`config.mk`:
```
export PLATFORM = ihp-sg13g2
export DESIGN_NAME = modexp_seq
export DESIGN_NICKNAME = d
export VERILOG_FILES = /design/src/rtl/rsa_pkg.sv /design/src/rtl/modexp_seq.sv
export SDC_FILE = /design/constraint.sdc
export NUM_CORES = 1
export LEC_CHECK = 0
export ABC_AREA = 0
export BUFFER_PORTS_ARGS = -buffer_cell sg13g2_buf_2
export CORE_UTILIZATION = 55
export DETAILED_ROUTE_END_ITERATION = 10
export PLACE_DENSITY = 0.87
export SETUP_SLACK_MARGIN = 0.4
export SLEW_MARGIN = 20
export SYNTH_ARGS = -nofsm -noshare
export SYNTH_HDL_FRONTEND = slang
export SYNTH_SLANG_ARGS = --single-unit
```
`constraint.sdc`:
```
create_clock -name clk -period 4.65 [get_ports clk]
set_clock_uncertainty 0.15 [all_clocks]
set_input_delay 0.6975 -clock clk [delete_from_list [all_inputs] [get_ports clk]]
set_output_delay 0.6975 -clock clk [all_outputs]
set_load 0.02 [all_outputs]
```
`src/rtl/rsa_pkg.sv`:
```
// rsa_pkg: shared types and constants for the RSA accelerator sequencers.
//   state_t     - modular-exponentiation sequencer states
//   MUL_OP_*    - encoding of the mul_op command bit
//   RSA_WIDTH   - default exponent / operand width
//   len_is_zero - decodes the length unit's "exponent was zero" code
package rsa_pkg;

  typedef enum logic [3:0] {
    IDLE,
    ARM,
    LEN,
    INIT,
    SQR,
    SQR_W,
    MUL,
    MUL_W,
    NXT,
    FIN
  } state_t;

  localparam logic MUL_OP_SQR = 1'b0;
  localparam logic MUL_OP_MUL = 1'b1;

  localparam int RSA_WIDTH = 64;

  // The length unit reports all-ones when it never found a set bit.
  function automatic logic len_is_zero(input logic [31:0] len);
    return &len;
  endfunction

endpackage

```
`src/rtl/modexp_seq.sv`:
```
// modexp_seq: left-to-right square-and-multiply sequencer.
// Latches an exponent, lets the serial bit-length unit find its MSB index,
// then walks the exponent from that MSB down to bit 0, issuing one square per
// bit and one extra multiply for every set bit to the modular multiplier.
//
// Ports:
//   clk, rstn     clock (rising edge), asynchronous active-low reset
//   start         request pulse, only honoured in IDLE (start beats abort)
//   abort         synchronous cancel, honoured in any state but IDLE/FIN
//   exponent      exponent, captured when start is accepted
//   busy          high while a run is in progress (low in IDLE and FIN)
//   done          one-cycle pulse on normal completion
//   op_count      multiplier commands issued in the current/last run
//   len_in        latched exponent, fed to the length unit
//   len_rstn      active-low re-arm of the length unit (rstn & ~arm)
//   len_en        length unit enable
//   len_length    MSB index from the length unit (all-ones: exponent==0)
//   len_end       length unit finished (level)
//   acc_init      one-cycle pulse: datapath loads accumulator with 1
//   mul_start     one-cycle multiplier command pulse
//   mul_op        0 square, 1 multiply by base; valid with mul_start
//   mul_done      multiplier completion pulse
//
// state | meaning
// IDLE  | waiting for start
// ARM   | length unit held in reset for one cycle, samples len_in
// LEN   | length unit running, waiting for len_end
// INIT  | accumulator loaded with 1
// SQR   | square command issued
// SQR_W | waiting for square to finish
// MUL   | multiply command issued
// MUL_W | waiting for multiply to finish
// NXT   | step to next lower exponent bit or finish
// FIN   | done pulse, back to IDLE
module modexp_seq
  import rsa_pkg::*;
#(
  parameter int WIDTH = RSA_WIDTH,
  parameter int CNTW  = 8
) (
  input  logic             clk,
  input  logic             rstn,
  input  logic             start,
  input  logic             abort,
  input  logic [WIDTH-1:0] exponent,
  output logic             busy,
  output logic             done,
  output logic [CNTW-1:0]  op_count,
  output logic [WIDTH-1:0] len_in,
  output logic             len_rstn,
  output logic             len_en,
  input  logic [31:0]      len_length,
  input  logic             len_end,
  output logic             acc_init,
  output logic             mul_start,
  output logic             mul_op,
  input  logic             mul_done
);

  localparam int IDXW = $clog2(WIDTH);
  localparam logic [CNTW-1:0] CNT_ONE = CNTW'(1);
  localparam logic [IDXW-1:0] IDX_ONE = IDXW'(1);

  state_t          state;
  logic [IDXW-1:0] idx;
  logic            zero_exp;
  logic            arm;

  // The length unit is re-armed through its own reset so it restarts from
  // a clean state and samples the freshly latched exponent.
  assign len_rstn = rstn & ~arm;

  // All outputs are registered: each one is loaded on the transition into
  // the state that owns it, so it is valid for exactly the cycles spent
  // in that state.
  always_ff @(posedge clk or negedge rstn) begin
    if (!rstn) begin
      state     <= IDLE;
      idx       <= '0;
      zero_exp  <= 1'b0;
      arm       <= 1'b0;
      busy      <= 1'b0;
      done      <= 1'b0;
      op_count  <= '0;
      len_in    <= '0;
      len_en    <= 1'b0;
      acc_init  <= 1'b0;
      mul_start <= 1'b0;
      mul_op    <= MUL_OP_SQR;
    end else begin
      arm       <= 1'b0;
      acc_init  <= 1'b0;
      mul_start <= 1'b0;
      done      <= 1'b0;

      if (abort && (state != IDLE) && (state != FIN)) begin
        // Any in-flight multiplier op is simply abandoned; its late
        // mul_done lands in IDLE where it is ignored.
        state  <= IDLE;
        busy   <= 1'b0;
        len_en <= 1'b0;
      end else begin
        case (state)
          IDLE: begin
            if (start) begin
              len_in   <= exponent;
              op_count <= '0;
              arm      <= 1'b1;
              busy     <= 1'b1;
              state    <= ARM;
            end
          end

          ARM: begin
            len_en <= 1'b1;
            state  <= LEN;
          end

          LEN: begin
            if (len_end) begin
              len_en   <= 1'b0;
              idx      <= len_length[IDXW-1:0];
              zero_exp <= len_is_zero(len_length);
              acc_init <= 1'b1;
              state    <= INIT;
            end
          end

          INIT: begin
            if (zero_exp) begin
              // Result is the freshly loaded 1; no commands needed.
              done  <= 1'b1;
              busy  <= 1'b0;
              state <= FIN;
            end else begin
              // The first square of acc=1 is kept to keep the command
              // stream uniform for every bit.
              mul_start <= 1'b1;
              mul_op    <= MUL_OP_SQR;
              op_count  <= op_count + CNT_ONE;
              state     <= SQR;
            end
          end

          SQR: state <= SQR_W;

          SQR_W: begin
            if (mul_done) begin
              if (len_in[idx]) begin
                mul_start <= 1'b1;
                mul_op    <= MUL_OP_MUL;
                op_count  <= op_count + CNT_ONE;
                state     <= MUL;
              end else begin
                state <= NXT;
              end
            end
          end

          MUL: state <= MUL_W;

          MUL_W: begin
            if (mul_done) state <= NXT;
          end

          NXT: begin
            if (idx == '0) begin
              done  <= 1'b1;
              busy  <= 1'b0;
              state <= FIN;
            end else begin
              idx       <= idx - IDX_ONE;
              mul_start <= 1'b1;
              mul_op    <= MUL_OP_SQR;
              op_count  <= op_count + CNT_ONE;
              state     <= SQR;
            end
          end

          FIN: state <= IDLE;

          default: begin
            busy   <= 1'b0;
            len_en <= 1'b0;
            state  <= IDLE;
          end
        endcase
      end
    end
  end

endmodule

```
`ihp-sg13g2_excerpts/config.mk`:
```
# Excerpt of ihp-sg13g2/config.mk
# A value set with ?= is a default, which the design's own settings replace.
export DONT_USE_CELLS += \
sg13g2_lgcp_1 \
sg13g2_sighold \
sg13g2_slgcp_1 \
sg13g2_dfrbp_2
export IO_PLACER_V ?= Metal2
export IO_PLACER_H ?= Metal3
export CORE_MARGIN ?= 17.5
export PLACE_DENSITY ?= 0.65
export MIN_ROUTING_LAYER    ?= Metal2
export MAX_ROUTING_LAYER    ?= Metal5
```
`ihp-sg13g2_excerpts/tech.lef`:
```
# Excerpt of ihp-sg13g2/lef/sg13g2_tech.lef
LAYER Metal1
  TYPE ROUTING ;
  DIRECTION HORIZONTAL ;
  PITCH 0.42 ;
  WIDTH 0.16 ;
END Metal1
LAYER Metal2
  TYPE ROUTING ;
  DIRECTION VERTICAL ;
  PITCH 0.48 ;
  WIDTH 0.20 ;
END Metal2
LAYER Metal3
  TYPE ROUTING ;
  DIRECTION HORIZONTAL ;
  PITCH 0.42 ;
  WIDTH 0.20 ;
END Metal3
LAYER Metal4
  TYPE ROUTING ;
  DIRECTION VERTICAL ;
  PITCH 0.48 ;
  WIDTH 0.20 ;
END Metal4
LAYER Metal5
  TYPE ROUTING ;
  DIRECTION HORIZONTAL ;
  PITCH 0.42 ;
  WIDTH 0.20 ;
END Metal5
# Excerpt of ihp-sg13g2/lef/sg13g2_stdcell.lef
SITE CoreSite
  CLASS CORE ;
  SIZE 0.48 BY 3.78 ;
END CoreSite
```
`ihp-sg13g2_excerpts/setRC.tcl`:
```
# Excerpt of ihp-sg13g2/setRC.tcl
# kohm/um and pF/um, for estimates until the routed wires are extracted.
set_layer_rc -layer Metal2 -resistance 2.53519E-03 -capacitance 1.69121E-04
set_layer_rc -layer Metal3 -resistance 1.54329E-03 -capacitance 1.82832E-04
set_layer_rc -layer Metal4 -resistance 6.31424E-04 -capacitance 1.66454E-04
set_layer_rc -layer Metal5 -resistance 6.84051E-04 -capacitance 8.57431E-05
set_wire_rc -signal -resistance 2.07259E-03 -capacitance 1.73072E-04
set_wire_rc -clock -resistance 2.48603E-03 -capacitance 1.44812E-04
```
`ihp-sg13g2_excerpts/cells.lib`:
```
/* An excerpt, not the whole library; the values are those that the flow read. Cells: for some kinds
   of gate, the type with the most instances after synthesis. Some cells of the worst setup path
   after synthesis are included. Delay tables are given for some arcs of that path, cut to the rows
   and columns near its slews and loads. The other tables are samples, cut to their first index
   points. Other cells, attributes and tables are omitted. */
/* ihp-sg13g2/lib/sg13g2_stdcell_typ_1p20V_25C.lib */
library (sg13g2_stdcell_typ_1p20V_25C) {
  delay_model : table_lookup;
  capacitive_load_unit (1,pf);
  leakage_power_unit : "1pW";
  time_unit : "1ns";
  voltage_unit : "1V";
  input_threshold_pct_fall : 50;
  input_threshold_pct_rise : 50;
  nom_temperature : 25;
  nom_voltage : 1.2;
  output_threshold_pct_fall : 50;
  output_threshold_pct_rise : 50;
  slew_lower_threshold_pct_fall : 20;
  slew_lower_threshold_pct_rise : 20;
  slew_upper_threshold_pct_fall : 80;
  slew_upper_threshold_pct_rise : 80;
  operating_conditions (sg13g2_stdcell_typ_1p20V_25C) {
    process : 1;
    temperature : 25;
    voltage : 1.2;
  }
  power_lut_template (POWER_7x7ds1) {
    variable_1 : input_transition_time;
    variable_2 : total_output_net_capacitance;
  }
  lu_table_template (TIMING_DELAY_7x7ds1) {
    variable_1 : input_net_transition;
    variable_2 : total_output_net_capacitance;
  }
  power_lut_template (passive_POWER_7x1ds1) {
    variable_1 : input_transition_time;
  }
  cell (sg13g2_dfrbpq_1) {
    area : 48.9888;
    cell_leakage_power : 510.516;
    pin (Q) {
      direction : "output";
      function : "IQ";
      max_capacitance : 0.3;
    }
    pin (CLK) {
      direction : "input";
      capacitance : 0.00276968;
      internal_power () {
        rise_power (passive_POWER_7x1ds1) {
          index_1 ("0.0186, 0.0966");
          values ( \
            "0.0110468, 0.0106605" \
          );
        }
      }
    }
    pin (D) {
      direction : "input";
      capacitance : 0.00141962;
    }
    pin (RESET_B) {
      direction : "input";
      capacitance : 0.00508666;
    }
    ff (IQ,IQN) {
      clear : "RESET_B'";
      clocked_on : "CLK";
      next_state : "D";
    }
  }
  cell (sg13g2_mux2_1) {
    area : 18.144;
    cell_leakage_power : 246.339;
    pin (X) {
      direction : "output";
      function : "(!S*A0)+(S*A1)";
      max_capacitance : 0.3;
      internal_power () {
        related_pin : "S";
        rise_power (POWER_7x7ds1) {
          index_1 ("0.0186, 0.0966");
          index_2 ("0.001, 0.0234, 0.039");
          values ( \
            "0.00907677, 0.00945737, 0.00948487", \
            "0.00898543, 0.00934673, 0.00940513" \
          );
        }
      }
    }
    pin (A0) {
      direction : "input";
      capacitance : 0.00278055;
    }
    pin (A1) {
      direction : "input";
      capacitance : 0.00288461;
    }
    pin (S) {
      direction : "input";
      capacitance : 0.00505031;
    }
  }
  cell (sg13g2_nor2b_1) {
    area : 9.072;
    pin (Y) {
      direction : "output";
      function : "!(A+!B_N)";
      max_capacitance : 0.3;
      timing () {
        related_pin : "B_N";
        timing_sense : positive_unate;
        timing_type : combinational;
        cell_rise (TIMING_DELAY_7x7ds1) {
          index_1 ("0.0186, 0.0966");
          index_2 ("0.001, 0.0234");
          values ( \
            "0.0718906, 0.203199", \
            "0.105429, 0.236985" \
          );
        }
      }
    }
    pin (A) {
      direction : "input";
      capacitance : 0.00292348;
    }
    pin (B_N) {
      direction : "input";
      capacitance : 0.00226593;
    }
  }
  cell (sg13g2_o21ai_1) {
    area : 9.072;
    cell_leakage_power : 126.64;
    pin (Y) {
      direction : "output";
      function : "!((A1+A2)*B1)";
      max_capacitance : 0.3;
    }
    pin (A1) {
      direction : "input";
      capacitance : 0.00337155;
    }
    pin (A2) {
      direction : "input";
      capacitance : 0.0033406;
    }
    pin (B1) {
      direction : "input";
      capacitance : 0.00320963;
    }
  }
}
```
**Word level (Yosys, flattened, before mapping)**

Cells that the tools add are included.

- Add/sub/neg operators: 2
- Order comparisons: 1
- Eq/ne operators: 24
- Shift operators: 0
- Multiply operators: 0
- Bitwise logic cells: 3
- Reductions and logical operators: 19
- Mux-type cells: 49
- Div/mod/pow operators: 0

Operators by type and width:

| operator | number |
|---|---|
| $mux W8 | 5 |
| $pmux W4 S9 | 1 |
| $mux W4 | 8 |
| $pmux W8 S4 | 1 |
| $reduce_and A32 Y1 | 1 |
| $mux W1 | 25 |
| $ne A3 B3 Y1 const B | 6 |
| $eq A4 B3 Y1 const B | 4 |
| $mux W6 | 2 |
| $ne A2 B2 Y1 const B | 6 |
| $pmux W6 S2 | 1 |
| $reduce_and A4 Y1 | 3 |
| $pmux W1 S3 | 3 |
| $add A8 B1 Y8 const B | 1 |
| $eq A4 B2 Y1 const B | 2 |
| $eq A4 B4 Y1 const B | 2 |
| $reduce_bool A4 Y1 | 2 |
| $reduce_or A8 Y1 | 1 |
| $lt A6 B7 Y1 const B | 1 |
| $reduce_and A7 Y1 | 1 |
| $reduce_or A7 Y1 | 1 |
| $bmux W1 S6 | 1 |
| $logic_not A6 Y1 | 1 |
| $reduce_and A3 Y1 | 2 |
| other kinds (14) | 17 |

- Input bits: 102
- Logic and storage cells: 110
- Bits in read-only memories: 0
- Memories kept: 0
- Latch bits: 0
- Register bits: 90
- Bits in writable memories: 0
- Output and inout bits: 79

**Logic depth before layout (Yosys ltp)**

- Word-level depth: 6
- Gate-level depth with buffers: 11
- Depth with buffers taken out: 7

**Least setup slack after synthesis**

No wires, ideal clock.

- Path kind: in2out
- Start: in rstn
- End: out len_rstn
- Arrival: 0.873 ns
- Data required time: 3.803 ns
- Setup slack: 2.930 ns
- Stages on the path: 1
- Buffers on the path: 0
- Path through: nor2b_1

- Word-level cells in the longest chain between the ends: 1

RTL lines:

| what | RTL line | source |
|---|---|---|
| start: declaration | modexp_seq.sv:42 | `input logic rstn,` |
| $and A1 B1 Y1 | modexp_seq.sv:71 | `assign len_rstn = rstn & ~arm;` |
| end: declaration | modexp_seq.sv:50 | `output logic len_rstn,` |

No other way between the ends.

**Worst setup path after layout**

- Start: reg idx[0]
- End: reg op_count[6]

- Word-level cells in the longest chain between the ends: 4
- Elaborated cells on any way between the ends: 6
- Those cells by class: eq/ne (2); mux (2); reduce/logical (2)

RTL lines:

| what | RTL line | source |
|---|---|---|
| start: declaration | modexp_seq.sv:65 | `logic [IDXW-1:0] idx;` |
| start signal: assignment | modexp_seq.sv:122 | `idx <= len_length[IDXW-1:0];` |
| start signal: assignment | modexp_seq.sv:172 | `idx <= idx - IDX_ONE;` |
| $bmux W1 S6 | modexp_seq.sv:149 | `if (len_in[idx]) begin` |
| $mux W1 (implied by the code) | modexp_seq.sv:149 |  |
| $ne A2 B2 Y1 (no line) | - |  |
| $reduce_and A7 Y1 (no line) (*) | - |  |
| end signal: assignment | modexp_seq.sv:140 | `op_count <= op_count + CNT_ONE;` |
| end signal: assignment | modexp_seq.sv:152 | `op_count <= op_count + CNT_ONE;` |
| end signal: assignment | modexp_seq.sv:175 | `op_count <= op_count + CNT_ONE;` |
| end: declaration | modexp_seq.sv:48 | `output logic [CNTW-1:0] op_count,` |

Mark *: on every way between the ends. The rest lies on a longest branch, timed or not. The select of a mux whose other input is x is not followed.
A chain may end at the register's enable or synchronous reset.

**Cells and area after synthesis, for the excerpt's cell types**

Instances and area:

| cell type | number | total area (µm²) |
|---|---|---|
| dfrbpq_1 | 90 | 4409.0 |
| mux2_1 | 79 | 1433.4 |
| o21ai_1 | 23 | 208.7 |
| nor2b_1 | 14 | 127.0 |
| other types (30) | 205 | 2320.3 |
| all cells | 411 | 8498.3 |

**Cell delays on the worst setup path before layout**

No wires, ideal clock.

- Path kind: in2out
- Arrival at the input port: 0.6975 ns

Arc by arc:

| cell type | arc | edge in and out | input slew (ns) | fanout | output load (pF) | arc delay (ns) | arrival at the output (ns) |
|---|---|---|---|---|---|---|---|
| nor2b_1 | B_N -> Y | rise -> rise | 0.0000 | 1 | 0.0200 | 0.1752 | 0.8727 |

- Arrival: 0.8727 ns
- Data required time: 3.8025 ns
- Setup slack: 2.9298 ns

==> flow_summary.json <==
{
  "status": "finished, violations left",
  "failed_checks": "fanout limit",
  "fin_area_mm2": 0.01047,
  "ys_seq_elements": 90,
  "power_switching_mw": 1.024,
  "start_kind": "flip-flop",
  "cts_setup_buffers": 0,
  "gp_congestion": 0.6162,
  "drv_fanout": 1,
  "area_growth_pct": 23.25,
  "gr-usage-all-layers_pct": 10.07,
  "hold_path_class": "reg2reg",
  "setup_violations": 0,
  "finish.utilization_pct": 69.92,
  "post_synth_main_area_contributors": "dfrbpq_1 (52%), mux2_1 (17%), mux4_1 (4.5%)",
  "grt_pass1_vias": 4152,
  "finalCritPeriodShare_pct": 47.88,
  "setup_ws_ps": 2423,
  "antenna_found_initial": 0,
  "wl_per_cell_um": 30.38,
  "cp.arrival_ps": 2300,
  "min_period_ps": 2227,
  "power.internal_mw": 2.419,
  "syn_avg_cell_area_um2": 20.68,
  "setup_tns_ps": 0,
  "power.density_mw_per_mm2": 328.7,
  "final_cells": 628,
  "clock_path_buffers": 2,
  "numClockSinks": 90,
  "nFillCells": 671,
  "dp_cells": 605,
  "synth_seq_area_share_pct": 51.88,
  "cts_buffers": 17,
  "ant_nets": 0,
  "vdd_drop_max_mv": 5.188,
  "clk_latency_ps": 340,
  "ios": 181,
  "yosys_warnings": 1,
  "cts_hold_buf": 0,
  "die_x_um": 159.3,
  "power.leakage_nw": 361.9,
  "port_buffers": 180,
  "synth_area_mm2": 0.008499,
  "ys.flop_type": "dfrbpq_1",
  "grt_pass1_wl_mm": 29.24,
  "drc_errors": 0,
  "synth_nets": 513,
  "core_area_mm2": 0.01498,
  "hold_viol_final": 0,
  "routed_via_density": 6.336,
  "placed_area_mm2": 0.01005,
  "cap_violations": 0,
  "start_util_pct": 56.73,
  "worst_hold_slack_ps": 162.2,
  "synth_area_leader_cell": "dfrbpq_1",
  "finalMaxSlewViolations": 0,
  "cts_resized": 0,
  "tap_cells": 0,
  "synth_cells": 411,
  "combPwrFrac_pct": 37.2,
  "cts-root-buf": "buf_4",
  "clockPowerShare_pct": 13.2,
  "htreeDepth": 4,
  "place_hpwl_mm": 15.74,
  "drt_first_iter_violations": 240,
  "cts_tree": "built",
  "path_max_fanout": 8,
  "grt-ovfl-total": 0,
  "diodes": 0,
  "critPathKind": "reg2reg",
  "seqPwrFrac_pct": 49.6,
  "die_area_mm2": 0.02538,
  "maxSlewHeadroom_pct": 82.89,
  "max_freq_mhz": 449.1,
  "worstSetupEndpointType": "flip-flop",
  "yosysUniqueCellTypes": 34,
  "power.total_mw": 3.443,
  "first_pass_iters": 4,
  "pre_cts_ws_ps": 2472,
  "num_rows": 32,
  "required_ps": 4720,
  "wl_mm": 19.08,
  "fp.dieH_um": 159.3,
  "tightest_slew_ps": 429.1,
  "drive_above_1_share_pct": 32.80,
  "num_vias": 3979,
  "netlist.area_leader.share_pct": 51.88,
  "nets": 726,
  "clk_pin_slew_ps": 40,
  "swShare_pct": 29.74,
  "grt_max_degree": 17,
  "rsz0062_at_grt": "no"
}
cells by family after synthesis:
family                 after synthesis  synth area share (%)
AOI/OAI and AO/OA                   60                 7.277
muxes                               89                 21.35
buffers and inverters               47                 5.700
and+or+nand+nor                    125                 13.79
DFF                                 90                 51.88
synth_stat cells (6+ instances only):
| master | instances |
|---|---|
| a21o_1 | 6 |
| a21oi_1 | 16 |
| a22oi_1 | 8 |
| buf_1 | 11 |
| buf_2 | 7 |
| dfrbpq_1 | 90 |
| inv_1 | 22 |
| mux2_1 | 79 |
| mux4_1 | 10 |
| nand2_1 | 17 |
| nand2b_1 | 6 |
| nand3_1 | 14 |
| nand4_1 | 15 |
| nor2_1 | 23 |
| nor2b_1 | 14 |
| nor3_1 | 11 |
| o21ai_1 | 23 |
sequential cells by signal, summed over array words and instances, names as in the netlist:
signal	count
len_in	64
op_count	8
idx	6
state	4
acc_init	1
arm	1
busy	1
done	1
len_en	1
mul_op	1
mul_start	1
zero_exp	1
layer usage:
metal	routed length (um)	share of wire (%)	track usage (%)	vias up
Metal4	705	3.7	0.3375	2
Metal3	8209	43	14.87	127
Metal1	-	-	-	2002
Metal2	10150	53	26.52	1848
Metal5	16	0.084	0	-
path summary, 6_finish.rpt:
check / cells past startpoint / endpoint / startpoint / slack, ps
setup / recovery: 10 / op_count[6] / idx[0] / 2420
hold / removal: 2 / busy / busy / 160
hold reg to reg: 2 / busy / busy / 160
min in group asynchronous: 1 / len_in[31] / rstn / 460
max in group asynchronous: 4 / done / rstn / 3110
setup reg to reg: 10 / op_count[6] / idx[0] / 2420
power groups by stage:
stage	clock [mW]	combinational [mW]	sequential [mW]
2_1_floorplan	0	0.765	1.82
3_3_place_gp	0	1.25	1.71
3_5_place_dp	0	1.28	1.72
4_1_cts	0.461	1.28	1.71
5_1_grt	0.493	1.37	1.74
6_report	0.456	1.28	1.71
area by class of cell:
class	count	area (um^2)	share of cell area [%]
flip-flops and latches	90	4409	42.09
multi-input cells	274	3605	34.42
repair buffers	219	1916	18.29
clock buffers	17	391.9	3.742
inverters	22	119.8	1.143
clock inverters	6	32.66	0.3118
placed cells by master (no fill, tap or decap), types with 3 or more instances in the layout:
cell type / n
nor2_1: 23
nand2_1: 17
a221oi_1: 5
nor4_2: 3
or2_1: 3
nand3b_1: 3
dfrbpq_1: 90
inv_1: 28
o21ai_1: 23
nor2b_1: 14
mux2_1: 79
nand2b_1: 6
a22oi_1: 8
nand4_1: 15
buf_1: 39
a21o_1: 6
a21oi_1: 16
and2_1: 5
nor3_1: 11
mux4_1: 10
nand3_1: 14
buf_8: 16
nor4_1: 5
buf_2: 180
worst max-delay path, stage by stage (launching register included):
cell,delay [ps]
dfrbpq_1,220
buf_1,160
buf_1,190
nor2b_1,160
a221oi_1,90
o21ai_1,120
nand3_1,170
a221oi_1,400
buf_1,240
nand4_1,130
nor2b_1,90
Note: power is estimated with default switching activity, not from simulation.
